$ cat config.mk
export PLATFORM = asap7
export DESIGN_NAME = booth_seq_divider
export DESIGN_NICKNAME = d
export VERILOG_FILES = /design/src/rtl/booth_seq_divider.sv
export SDC_FILE = /design/constraint.sdc
export NUM_CORES = 1
export LEC_CHECK = 0
export CORE_MARGIN = 1
export CORE_UTILIZATION = 40
export CORNER = BC
export CTS_BUF_LIST = BUFx4_ASAP7_75t_R BUFx8_ASAP7_75t_R BUFx16f_ASAP7_75t_R
export CTS_CLUSTER_DIAMETER = 5
export CTS_CLUSTER_SIZE = 14
export DETAILED_ROUTE_END_ITERATION = 8
export DONT_BUFFER_PORTS = 1
export PLACE_DENSITY = 0.63
export SLEW_MARGIN = 10
export SYNTH_ARGS = -nofsm -noshare
export SYNTH_HDL_FRONTEND = slang
export SYNTH_SLANG_ARGS = --single-unit
export TNS_END_PERCENT = 50
$ cat constraint.sdc
# times in ps, capacitances in fF
create_clock -name clk -period 620 [get_ports clk]
set_input_delay 93 -clock clk [delete_from_list [all_inputs] [get_ports clk]]
set_output_delay 93 -clock clk [all_outputs]
set_load 1 [all_outputs]
$ cat src/rtl/booth_seq_divider.sv
// Sequential signed divider: 32/16 radix-2 non-restoring on magnitudes, valid/ready both sides.
// Define DIV_SATURATE_EN to saturate the quotient on overflow; otherwise the quotient wraps.
module booth_seq_divider #(
  parameter int DIVIDEND_W = 32,
  parameter int DIVISOR_W  = 16
) (
  input  logic                  clk,
  input  logic                  rst,
  input  logic                  in_valid,
  output logic                  in_ready,
  input  logic [DIVIDEND_W-1:0] dividend,
  input  logic [DIVISOR_W-1:0]  divisor,
  output logic                  out_valid,
  input  logic                  out_ready,
  output logic [DIVISOR_W-1:0]  quotient,
  output logic [DIVISOR_W-1:0]  remainder,
  output logic                  div_by_zero,
  output logic                  overflow
);

  localparam int PW = DIVISOR_W + 2;
  localparam logic [DIVIDEND_W-1:0] ONE_N   = DIVIDEND_W'(1);
  localparam logic [DIVISOR_W-1:0]  ONE_D   = DIVISOR_W'(1);
  localparam logic [DIVIDEND_W-1:0] POS_LIM = DIVIDEND_W'(2 ** (DIVISOR_W - 1) - 1);
  localparam logic [DIVIDEND_W-1:0] NEG_LIM = DIVIDEND_W'(2 ** (DIVISOR_W - 1));

  typedef enum logic [2:0] {IDLE, PREP, ITER, FIX, DONE} state_t;

  state_t                state;
  logic [DIVIDEND_W-1:0] dvd_r;
  logic [DIVISOR_W-1:0]  dvs_r;
  logic [DIVIDEND_W-1:0] q_r;
  logic [DIVISOR_W-1:0]  mag_d;
  logic [PW-1:0]         p_r;
  logic [5:0]            cnt;

  logic                  dvd_neg;
  logic                  q_neg;
  logic                  q_ovf;
  logic [DIVIDEND_W-1:0] abs_dvd;
  logic [DIVISOR_W-1:0]  abs_dvs;
  logic [PW-1:0]         d_ext;
  logic [PW-1:0]         p_shift;
  logic [PW-1:0]         p_step;
  logic [DIVISOR_W-1:0]  rem_mag;
  logic [DIVISOR_W-1:0]  rem_signed;
  logic [DIVISOR_W-1:0]  q_wrap;

  // Unsigned magnitudes: -2^31 negates to 0x80000000, which reads correctly as 2^31.
  assign dvd_neg = dvd_r[DIVIDEND_W-1];
  assign q_neg   = dvd_r[DIVIDEND_W-1] ^ dvs_r[DIVISOR_W-1];
  assign abs_dvd = dvd_neg ? (~dvd_r + ONE_N) : dvd_r;
  assign abs_dvs = dvs_r[DIVISOR_W-1] ? (~dvs_r + ONE_D) : dvs_r;

  assign d_ext   = {2'b00, mag_d};
  assign p_shift = {p_r[PW-2:0], q_r[DIVIDEND_W-1]};
  assign p_step  = p_r[PW-1] ? (p_shift + d_ext) : (p_shift - d_ext);

  // The restored remainder lies in [0, |divisor|), so low-bit arithmetic is exact.
  assign rem_mag    = p_r[PW-1] ? (p_r[DIVISOR_W-1:0] + mag_d) : p_r[DIVISOR_W-1:0];
  assign rem_signed = dvd_neg ? (~rem_mag + ONE_D) : rem_mag;
  assign q_wrap     = q_neg ? (~q_r[DIVISOR_W-1:0] + ONE_D) : q_r[DIVISOR_W-1:0];
  assign q_ovf      = q_neg ? (q_r > NEG_LIM) : (q_r > POS_LIM);

`ifdef DIV_SATURATE_EN
  logic [DIVISOR_W-1:0] q_sat;
  assign q_sat = q_neg ? {1'b1, {(DIVISOR_W-1){1'b0}}} : {1'b0, {(DIVISOR_W-1){1'b1}}};
`endif

  always_ff @(posedge clk) begin
    if (rst) begin
      state       <= IDLE;
      in_ready    <= 1'b1;
      out_valid   <= 1'b0;
      quotient    <= '0;
      remainder   <= '0;
      div_by_zero <= 1'b0;
      overflow    <= 1'b0;
      dvd_r       <= '0;
      dvs_r       <= '0;
      q_r         <= '0;
      mag_d       <= '0;
      p_r         <= '0;
      cnt         <= '0;
    end else begin
      case (state)
        IDLE: begin
          if (in_valid) begin
            dvd_r    <= dividend;
            dvs_r    <= divisor;
            in_ready <= 1'b0;
            state    <= PREP;
          end
        end
        PREP: begin
          q_r   <= abs_dvd;
          mag_d <= abs_dvs;
          p_r   <= '0;
          cnt   <= 6'(DIVIDEND_W - 1);
          // A zero divisor skips the iterations and is published through FIX.
          state <= (dvs_r == '0) ? FIX : ITER;
        end
        ITER: begin
          p_r <= p_step;
          q_r <= {q_r[DIVIDEND_W-2:0], ~p_step[PW-1]};
          if (cnt == 6'd0) state <= FIX;
          else             cnt   <= cnt - 6'd1;
        end
        FIX: begin
          out_valid <= 1'b1;
          state     <= DONE;
          if (dvs_r == '0) begin
            quotient    <= '0;
            remainder   <= dvd_r[DIVISOR_W-1:0];
            div_by_zero <= 1'b1;
            overflow    <= 1'b0;
          end else begin
            remainder   <= rem_signed;
            div_by_zero <= 1'b0;
            overflow    <= q_ovf;
`ifdef DIV_SATURATE_EN
            quotient    <= q_ovf ? q_sat : q_wrap;
`else
            quotient    <= q_wrap;
`endif
          end
        end
        DONE: begin
          if (out_ready) begin
            out_valid <= 1'b0;
            in_ready  <= 1'b1;
            state     <= IDLE;
          end
        end
        default: state <= IDLE;
      endcase
    end
  end

endmodule

==> results of run 1 <==
flip-flops by register name, summed over array words and instances, names as in the netlist:
signal	cells
cnt	6
div_by_zero	1
dvd_r	32
dvs_r	16
in_ready	1
mag_d	16
out_valid	1
overflow	1
p_r	18
q_r	32
quotient	16
remainder	16
state	3
placed cells by master, fill, tap and decap left out, drive strengths merged, types with 51 or more instances in the layout:
cell type | synthesis | routed
DFFHQN | 159 | 159
AND2 | 98 | 98
NOR2 | 60 | 60
NAND2 | 92 | 92
OAI22 | 52 | 52
XNOR2 | 87 | 87
AND3 | 51 | 51
OA211 | 83 | 83
AO21 | 106 | 106
INV | 90 | 94
final timing paths:
| path | from | slack (ps) | endpoint |
|---|---|---|---|
| worst max-delay path | p_r[17] | 175 | remainder[13] |
| worst min-delay path | divisor[12] | 8 | dvs_r[12] |
| worst max register to register | p_r[17] | 175 | remainder[13] |
| worst min register to register | out_valid | 36 | out_valid |
per-layer routing:
metal	global-route usage	vias up	part of all wire	wire, µm
M7	0	-	0	0
M4	0.02232	67	0.074	258
M3	0.1608	537	0.48	1670
M1	-	4575	-	-
M5	0.01727	0	0.022	78
M2	0.1945	6546	0.42	1462
M6	0	0	0	0
cell type report:
class / count / area (µm²) / area share
tap: 152 / 4.432 / 0.02513
multi-input combinational: 986 / 112.4 / 0.6369
inverter: 90 / 3.951 / 0.02240
clock buffer: 24 / 6.896 / 0.03909
timing repair buffer: 7 / 0.6707 / 0.003802
clock inverter: 8 / 1.735 / 0.009836
sequential: 159 / 46.36 / 0.2628
cells by family (layout without fill, tap and decap cells):
kind of cell             Yosys count  after routing  share of synthesized area
AND/OR/NAND/NOR                  443            443                     0.2434
adder cells (fa/ha/maj)           18             18                    0.01508
flip-flops                       159            159                     0.2708
XOR/XNOR                         131            131                     0.1228
buffers and inverters            199            129                    0.07359
AO/OA/AOI/OAI                    394            394                     0.2743
through the flow:
step	power, mW	setup slack [ps]	util	instance area [µm²]	instances
after global routing	3.377	166.2	0.4167	176.4	1426
after floorplan	2.629	185.9	-	171.2	1344
after detailed placement	2.745	187.6	0.3964	167.8	1394
final	3.274	175.3	0.4167	176.4	1426
after CTS	3.272	189.5	0.4167	176.4	1426
after global placement	2.734	191.8	0.3964	167.8	1394
power groups by stage:
stage	Sequential (mW)	Clock [mW]	Combinational [mW]
floorplan	0.672	0	1.96
global placement	0.808	0	1.93
detailed placement	0.809	0	1.94
CTS	0.796	0.536	1.94
global route	0.808	0.551	2.02
finish	0.795	0.536	1.94
worst register-to-register path: cells and delay by family (launching register included):
kind,cells,stage delay [ps]
flip-flops,1,37
buffers and inverters,2,134
AND/OR/NAND/NOR,6,192
AO/OA/AOI/OAI,3,71
==> summary.txt, run 1 <==
Logic synthesis
  • Post-Syn Nets: 1399
  • Leading area contributor after synthesis: DFFHQNx1
  • Yosys Warn Count: 1
  • Synth Flop Type: DFFHQNx1
  • Synthesized flop and latch total: 159
  • Cell Area, Synth: 171.2 µm²
  • Async set-reset flop share out of synthesis: 0
  • Post-synth top area share: 0.2708
  • Top post-synthesis cells by area: DFFHQNx1 27%, XNOR2x2 8.1%, OA211x2 5.7%
  • Dominant cell by count in the synthesized netlist: DFFHQNx1
  • Top cells by count, synth: 159 x DFFHQNx1, 106 x AO21x1, 98 x AND2x2, 92 x NAND2x1, 91 x BUFx2
  • Netlist cell types: 50
  • Synth Instances: 1344
  • Post-synthesis sequential area ratio: 0.2708
  • Synth Area per Inst: 0.1274 µm²

Drt
  • Antenna Violating Nets Remaining: 0
  • Drt first pass iters: 4
  • Via count: 11725
  • Initial DRC Count: 239
  • DR DRC count: 0
  • Wire per inst: 2.433 µm
  • DRT Wirelength: 3469 µm
  • Via-per-instance ratio: 8.222

Clock network
  • TritonCTS Buffers: 17
  • CTS Buffer Depth: 2
  • Post-cts resize count: 0
  • CTS Root Cell: BUFx4
  • Worst skew pair latency: 92 ps
  • H-tree depth: 4
  • Hold_buf cts: 0
  • # Post-CTS Setup Buffers: 0
  • Clock transition at path regs: 16 ps
  • CTS Sinks: 159
  • CTS tree: built

Placed design
  • Port-buffer cells: 0
  • HPWL after DPL: 2521 µm
  • Final Wtd Congestion: 0.5754

Floorplan
  • # IOs: 88
  • Die area: 514.7 µm²
  • Die W: 22.69 µm
  • FP Rows: 76
  • Die Y: 22.69 µm
  • CORE AREA: 423.3 µm²
  • Starting Density: 0.4044

STA
  • Slew Viols, Final: 0
  • RSZ-0062 raised after global routing: no
  • Setup_tns: 0 ps
  • Final hold slack: 8.289 ps
  • Max Clk Rate: 2.249 GHz
  • Setup violations, final: 0
  • Final Hold Fails: 0
  • Slew margin rel.: 0.2417
  • Period Utilization, post-route: 0.7172
  • Setup Skew: 21.28 ps
  • Worst-Margin Slew: 242.6 ps
  • Min Tclk post-route: 444.7 ps

Setup path
  • Critical Path, Cell by Cell: BUFx3 > INVx1 > AND3x1 > OA211x2 > OR5x1 > OR5x1 > OR3x1 > OR5x1 > OA21x2 > NOR3x1 > OA31x2
  • Delay-heaviest family, CP: simple AND/OR/NAND/NOR gates
  • Worst EP arrival: 511 ps
  • Startpoint Class: register
  • Worst Path Max Fanout: 36
  • Worst Path Required: 687 ps
  • R2R depth: 11
  • Crit-path max cell delay: 81 ps
  • CP most frequent cell: OR5x1
  • Kind of critical path: register to register
  • Buffers & Inverters on Critical Path: 2
  • CP max stage cell: INVx1
  • Crit. path cell count: 11
  • Crit. End Element: register

Power and ir drop
  • P_int: 1.972 mW
  • Switching share of total power: 0.3976
  • Power density cells: 18560 nW/µm²
  • Clock network power share: 0.164
  • Combinational share of power: 0.593
  • P_leak: 120.3 nW
  • Max IR drop VDD: 0.005423 V
  • Flop pwr share: 0.243
  • Switch Pwr: 1.302 mW

Layout
  • Layout area overhead: 3.049%
  • Layout Nets: 1316
  • Antenna cells: 0
  • Fraction of layout cells with a size suffix above 1: 0.3736
  • Layout fillers: 2005

Min path
  • HP Class: input port to register
  • Hold Path Stages: 1

Status
  • Status: complete, no violations

Global route
  • All-Layer GR Usage: 0.08123
  • Grt ovf: 0
  • Largest net degree at the start of global routing: 88
  • Number of global-route vias before repair: 10330
  • First-pass GRT wire length: 5381 µm

Job
  • Max Cap Viol: 0
Note: power is estimated with default switching activity, not from simulation.
==> run 2: changes to the inputs <==
Clock period 620 ps to 430 ps, I/O delays scaled along.
==> run 2 against run 1 <==
  * Clock power grew 38%
  * Clock skew fell by 8.2 ps
  * Setup slack worse by 130 ps
  * Sequential cell count unchanged
  * Combinational power up 51%
  * Die area did not move
  * Critical endpoint unchanged
==> summary.txt, run 2 (synthesized netlist as in run 1, its figures left out) <==
Setup path
  • Crit. path cell count: 12 (+1)
  • Kind of critical path: register to register
  • Buffers & Inverters on Critical Path: 1 (-1)
  • CP most frequent cell: OR5x1
  • Worst Path Max Fanout: 3 (-92%)
  • Startpoint Class: register
  • Worst EP arrival: 458 ps (-53 ps)
  • CP max stage cell: OR5x1
  • Reg2Reg Launch Point: p_r[1]
  • Worst Path Required: 500 ps (-187 ps)
  • Crit. End Element: register
  • Delay-heaviest family, CP: simple AND/OR/NAND/NOR gates
  • R2R depth: 12 (+1)
  • CP startpoint: p_r[1]
  • Critical Path, Cell by Cell: INVx1 > FAx1 > MAJx2 > OA21x2 > OA211x2 > OR5x1 > OR5x1 > OR3x1 > OR5x1 > OA21x2 > NOR3x1 > OA31x2
  • Crit-path max cell delay: 40 ps (-41 ps)

Drt
  • Via count: 12350 (+5.3%)
  • Antenna Violating Nets Remaining: 0 (unchanged)
  • Drt first pass iters: 4 (unchanged)
  • Wire per inst: 2.367 µm (-2.7%)
  • Initial DRC Count: 286 (+20%)
  • Via-per-instance ratio: 7.957 (-3.2%)
  • DR DRC count: 0 (unchanged)
  • DRT Wirelength: 3674 µm (+5.9%)

STA
  • Setup Skew: 13.11 ps (-8.172 ps)
  • Period Utilization, post-route: 0.9034 (+0.1862)
  • Setup violations, final: 0 (unchanged)
  • Setup_tns: 0 ps (unchanged)
  • RSZ-0062 raised after global routing: no
  • Slew Viols, Final: 0 (unchanged)
  • Final hold slack: 3.799 ps (-4.490 ps)
  • Final Hold Fails: 0 (unchanged)
  • Max Clk Rate: 2.574 GHz (+14%)
  • Min Tclk post-route: 388.5 ps (-56.19 ps)
  • Slew margin rel.: 0.4091 (+0.1673)
  • Worst-Margin Slew: 189.1 ps (-53.54 ps)

Global route
  • Grt ovf: 0 (unchanged)
  • Number of global-route vias before repair: 10867 (+5.2%)
  • First-pass GRT wire length: 5636 µm (+4.7%)
  • All-Layer GR Usage: 0.08629 (+0.005061)
  • Largest net degree at the start of global routing: 61 (-31%)

Min path
  • Hold Path Stages: 4 (+3)
  • HP Class: input port to register
  • HP Start: in_valid

Power and ir drop
  • P_leak: 127.9 nW (+6.3%)
  • Total power: 4.781 mW (+46%)
  • Switch Pwr: 1.911 mW (+47%)
  • Flop pwr share: 0.232 (-0.011)
  • Max IR drop VDD: 0.006365 V (+17%)
  • Switching share of total power: 0.3998 (+0.002233)
  • Combinational share of power: 0.613 (+0.020)
  • P_int: 2.869 mW (+45%)
  • Clock network power share: 0.155 (-0.009)
  • Power density cells: 25810 nW/µm² (+39%)

Clock network
  • TritonCTS Buffers: 17 (unchanged)
  • # Post-CTS Setup Buffers: 0 (unchanged)
  • Worst skew pair latency: 87 ps (-5 ps)
  • CTS Sinks: 159 (unchanged)
  • H-tree depth: 4 (unchanged)
  • CTS Root Cell: BUFx4
  • CTS tree: built
  • CTS Buffer Depth: 2 (unchanged)
  • Clock transition at path regs: 12 ps (-4 ps)

Placed design
  • Final Wtd Congestion: 0.5986 (+4.0%)
  • HPWL after DPL: 2668 µm (+5.8%)
  • Port-buffer cells: 0 (unchanged)

Status
  • Status: complete, no violations

Layout
  • Fraction of layout cells with a size suffix above 1: 0.4300 (+0.05637)
  • Most common cell after layout, fill and taps aside: DFFHQNx1
  • Layout area overhead: 8.227%
  • Antenna cells: 0 (unchanged)
  • Largest registers: dvd_r (32), q_r (32), p_r (18)
  • Layout Nets: 1442 (+9.6%)
  • Layout fillers: 2027 (+1.1%)
  • Most frequent cells in the layout: 159 x DFFHQNx1, 106 x AO21x1, 98 x AND2x2, 95 x BUFx2, 90 x NAND2x1

Floorplan
  • FP Rows: 76 (unchanged)
  • Die W: 22.69 µm (unchanged)
  • Starting Density: 0.4044 (unchanged)
  • # IOs: 88 (unchanged)
  • Die Y: 22.69 µm (unchanged)
  • Die area: 514.7 µm² (unchanged)
  • CORE AREA: 423.3 µm² (unchanged)

Job
  • Max Cap Viol: 0 (unchanged)
run 2: layout make-up:
cell class	count	area, µm²	area share
inverters	90	3.951	0.02133
multi-input cells	986	112.4	0.6064
clock buffers	21	6.371	0.03439
well taps	152	4.432	0.02392
repair buffers	133	10.31	0.05564
clock inverters	11	1.487	0.008027
flip-flops and latches	159	46.36	0.2503
run 2: worst paths after layout:
path                                      end  slack (ps)
worst max-delay path            remainder[13]          42
worst min-delay path                 state[2]           4
worst max register to register  remainder[13]          42
worst min register to register      out_valid          37
run 2: stage by stage:
stage          instances  cell area, µm²    util  setup slack [ps]
3_5_place_dp        1425           170.5  0.4028             46.83
2_1_floorplan       1344           171.2       -             1.757
6_report            1552           185.3  0.4377             41.52
4_1_cts             1543           184.6  0.4361             50.46
5_1_grt             1552           185.3  0.4377             30.14
3_3_place_gp        1425           170.5  0.4028             51.83
run 2: timing repair:
action | 4_1_cts | 5_1_grt
hold buffers | 86 | 9
endpoints found under the hold margin | 66 | 9
resized for setup | 0 | 0
setup endpoints to repair | 0 | 0
run 2: worst reg2reg max path, delay by kind of cell, from the launching register on:
family / cells / stage delay, ps
AOI/OAI and AO/OA: 4 / 93
adders and majority gates: 2 / 63
buffers and inverters: 1 / 19
DFF: 1 / 38
and+or+nand+nor: 5 / 159
run 2: layer usage:
metal | GRT usage | wire (µm)
M2 | 0.2036 | 1526
M3 | 0.1705 | 1781
M4 | 0.02073 | 256
M5 | 0.02539 | 107
M6 | 0 | 0
M7 | 0 | 2
run 2: power groups by stage:
stage	Combinational, mW	Sequential (mW)	Clock, mW
after CTS	2.93	1.11	0.743
after floorplan	2.82	0.968	0
after global placement	2.86	1.13	0
final	2.93	1.11	0.739
after detailed placement	2.87	1.13	0
after global routing	3.04	1.12	0.766
==> run 3: changes to the inputs <==
Clock period 430 ps to 490 ps, I/O delays scaled along.
==> run 3 against run 2 <==
  * Design area decreased by 2.7%
  * Highest routed layer is now M5
  * Hold slack got worse by 1.3 ps
  * Die area unchanged
  * Setup slack improved by 25 ps
  * Global-route usage decreased by 0.24 points
  * Combinational power decreased by 16%
  * Routed wire length decreased by 2.8%
  * Largest power group unchanged
  * Fmax decreased by 8.2%
  * Count of clock-buffer cells in the layout increased by 1
  * Critical path depth unchanged
  * Cell count decreased by 4.3%
==> summary.txt, run 3 (synthesized netlist as in run 1, its figures left out) <==
Drt
  • Antenna Violating Nets Remaining: 0 (unchanged)
  • Drt first pass iters: 4 (unchanged)
  • M4 WL: 249 µm (-2.7%)
  • M3 routed WL: 1748 µm (-1.9%)
  • DR DRC count: 0 (unchanged)
  • Via count: 12022 (-2.7%)
  • Wire per inst: 2.404 µm (+1.6%)
  • DRT Wirelength: 3570 µm (-2.8%)
  • WL M2: 1497 µm (-1.9%)
  • Initial DRC Count: 280 (-2.1%)
  • Via-per-instance ratio: 8.096 (+1.7%)

Min path
  • Hold Path Stages: 2 (-2)
  • HP Class: input port to register
  • HP Start: divisor[4]
  • Hold endpoint: dvs_r[4]

Setup path
  • R2R Setup Slk: 67 ps (+25 ps)
  • Crit Reg-Reg Endpoint: remainder[13]
  • CP max stage cell: DFFHQNx1
  • Crit-path max cell delay: 52 ps (+12 ps)
  • Kind of critical path: register to register
  • Critical Path, Cell by Cell: INVx1 > FAx1 > MAJx2 > OA21x2 > OA211x2 > OR5x1 > OR5x1 > OR3x1 > OR5x1 > OA21x2 > NOR3x1 > OA31x2
  • Worst Path Max Fanout: 6 (+3)
  • Worst Path Required: 555 ps (+55 ps)
  • Worst EP arrival: 488 ps (+30 ps)
  • CP most frequent cell: OR5x1
  • Startpoint Class: register
  • Reg2Reg Launch Point: p_r[1]
  • R2R depth: 12 (unchanged)
  • Crit. End Element: register

Global route
  • First-pass GRT wire length: 5547 µm (-1.6%)
  • Grt ovf: 0 (unchanged)
  • All-Layer GR Usage: 0.08384 (-0.002446)
  • Number of global-route vias before repair: 10711 (-1.4%)
  • Largest net degree at the start of global routing: 59 (-3.3%)

Placed design
  • Placed cell count: 1401 (-1.7%)
  • Port-buffer cells: 0 (unchanged)
  • Final Wtd Congestion: 0.5979 (-0.12%)
  • HPWL after DPL: 2596 µm (-2.7%)

Power and ir drop
  • Clock network power share: 0.157 (+0.002)
  • P_leak: 122.8 nW (-4.0%)
  • Max IR drop VDD: 0.006245 V (-1.9%)
  • Flop pwr share: 0.244 (+0.012)
  • P_int: 2.468 mW (-14%)
  • Switching share of total power: 0.4014 (+0.001566)
  • Combinational share of power: 0.599 (-0.014)
  • Switch Pwr: 1.655 mW (-13%)
  • Power density cells: 22880 nW/µm² (-11%)

Floorplan
  • FP Rows: 76 (unchanged)
  • Die Y: 22.69 µm (unchanged)
  • CORE AREA: 423.3 µm² (unchanged)
  • # IOs: 88 (unchanged)
  • Starting Density: 0.4044 (unchanged)
  • Die area: 514.7 µm² (unchanged)
  • Die W: 22.69 µm (unchanged)

STA
  • Setup_tns: 0 ps (unchanged)
  • Setup Skew: 20.60 ps (+7.490 ps)
  • Min Tclk post-route: 423.0 ps (+34.55 ps)
  • RSZ-0062 raised after global routing: no
  • Max Clk Rate: 2.364 GHz (-8.2%)
  • Worst-Margin Slew: 194.7 ps (+5.650 ps)
  • Slew Viols, Final: 0 (unchanged)
  • Period Utilization, post-route: 0.8633 (-0.04011)
  • Final Hold Fails: 0 (unchanged)
  • Setup violations, final: 0 (unchanged)
  • Slew margin rel.: 0.3914 (-0.01766)

Layout
  • Layout area overhead: 5.289%
  • Layout Nets: 1375 (-4.6%)
  • Cell Count, Final, Fillers Out: 1485 (-4.3%)
  • Antenna cells: 0 (unchanged)
  • Most common cell after layout, fill and taps aside: DFFHQNx1
  • Most frequent cells in the layout: 159 x DFFHQNx1, 106 x AO21x1, 98 x AND2x2, 90 x NAND2x1, 89 x INVx1
  • Layout fillers: 2006 (-1.0%)
  • Largest registers: dvd_r (32), q_r (32), p_r (18)
  • Fraction of layout cells with a size suffix above 1: 0.4014 (-0.02865)

Clock network
  • CTS Buffer Depth: 2 (unchanged)
  • Worst skew pair latency: 90 ps (+3 ps)
  • Clock transition at path regs: 14 ps (+2 ps)
  • TritonCTS Buffers: 17 (unchanged)
  • H-tree depth: 4 (unchanged)
  • CTS tree: built
  • Post-cts resize count: 0 (unchanged)
  • # Post-CTS Setup Buffers: 0 (unchanged)
  • Hold_buf cts: 52 (-40%)
  • CTS Sinks: 159 (unchanged)
  • CTS Root Cell: BUFx4

Job
  • Max Cap Viol: 0 (unchanged)

Status
  • Status: complete, no violations
run 3: how the worst max path moves through the flow:
stage	start	end	slack, ps	cells past startpoint
global placement	p_r[1]	remainder[13]	86	12
finish	p_r[1]	remainder[13]	67	12
global route	p_r[1]	remainder[13]	61	12
floorplan	p_r[17]	q_r[0]	56	17
detailed placement	p_r[1]	remainder[13]	83	12
CTS	p_r[1]	remainder[13]	84	12
run 3: power groups by stage:
stage	Clock [mW]	Sequential (mW)	Combinational [mW]
after floorplan	0	0.850	2.48
after global placement	0	1.02	2.44
after detailed placement	0	1.02	2.45
after CTS	0.649	1.01	2.47
after global routing	0.668	1.02	2.57
final	0.647	1.00	2.47
run 3: per-layer routing:
| layer | global-route usage | vias up | share of wire |
|---|---|---|---|
| M5 | 0.01672 | 0 | 0.021 |
| M3 | 0.1688 | 574 | 0.49 |
| M1 | - | 4693 | - |
| M2 | 0.2044 | 6682 | 0.42 |
| M6 | 0 | 0 | 0 |
| M4 | 0.01663 | 73 | 0.070 |
| M7 | 0 | - | 0 |
run 3: critical path, delay by kind of cell, from the launching register on:
family | cells | cell delay, ps
buf+inv | 1 | 26
flops | 1 | 52
simple gates | 5 | 160
fa+ha+maj | 2 | 65
compound gates | 4 | 94
run 3: final cells by class:
type | instances | area, µm² | area share
Sequential cell | 159 | 46.36 | 0.2572
Inverter | 90 | 3.951 | 0.02192
Clock inverter | 10 | 1.677 | 0.009303
Timing Repair Buffer | 66 | 5.132 | 0.02847
Clock buffer | 22 | 6.328 | 0.03511
Multi-Input combinational cell | 986 | 112.4 | 0.6234
Tap cell | 152 | 4.432 | 0.02459
run 3: through the flow:
step           area (µm²)  power [mW]  worst slack [ps]  utilization  hold WS, ps
3_5_place_dp        168.4       3.476             82.52       0.3979        35.45
6_report            180.2       4.123             66.97       0.4258        2.478
3_3_place_gp        168.4       3.463             86.48       0.3979        35.69
4_1_cts             180.2       4.126             83.77       0.4258        3.315
2_1_floorplan       171.2       3.326             55.86            -        34.59
5_1_grt             180.2       4.255             61.09       0.4258       0.8857
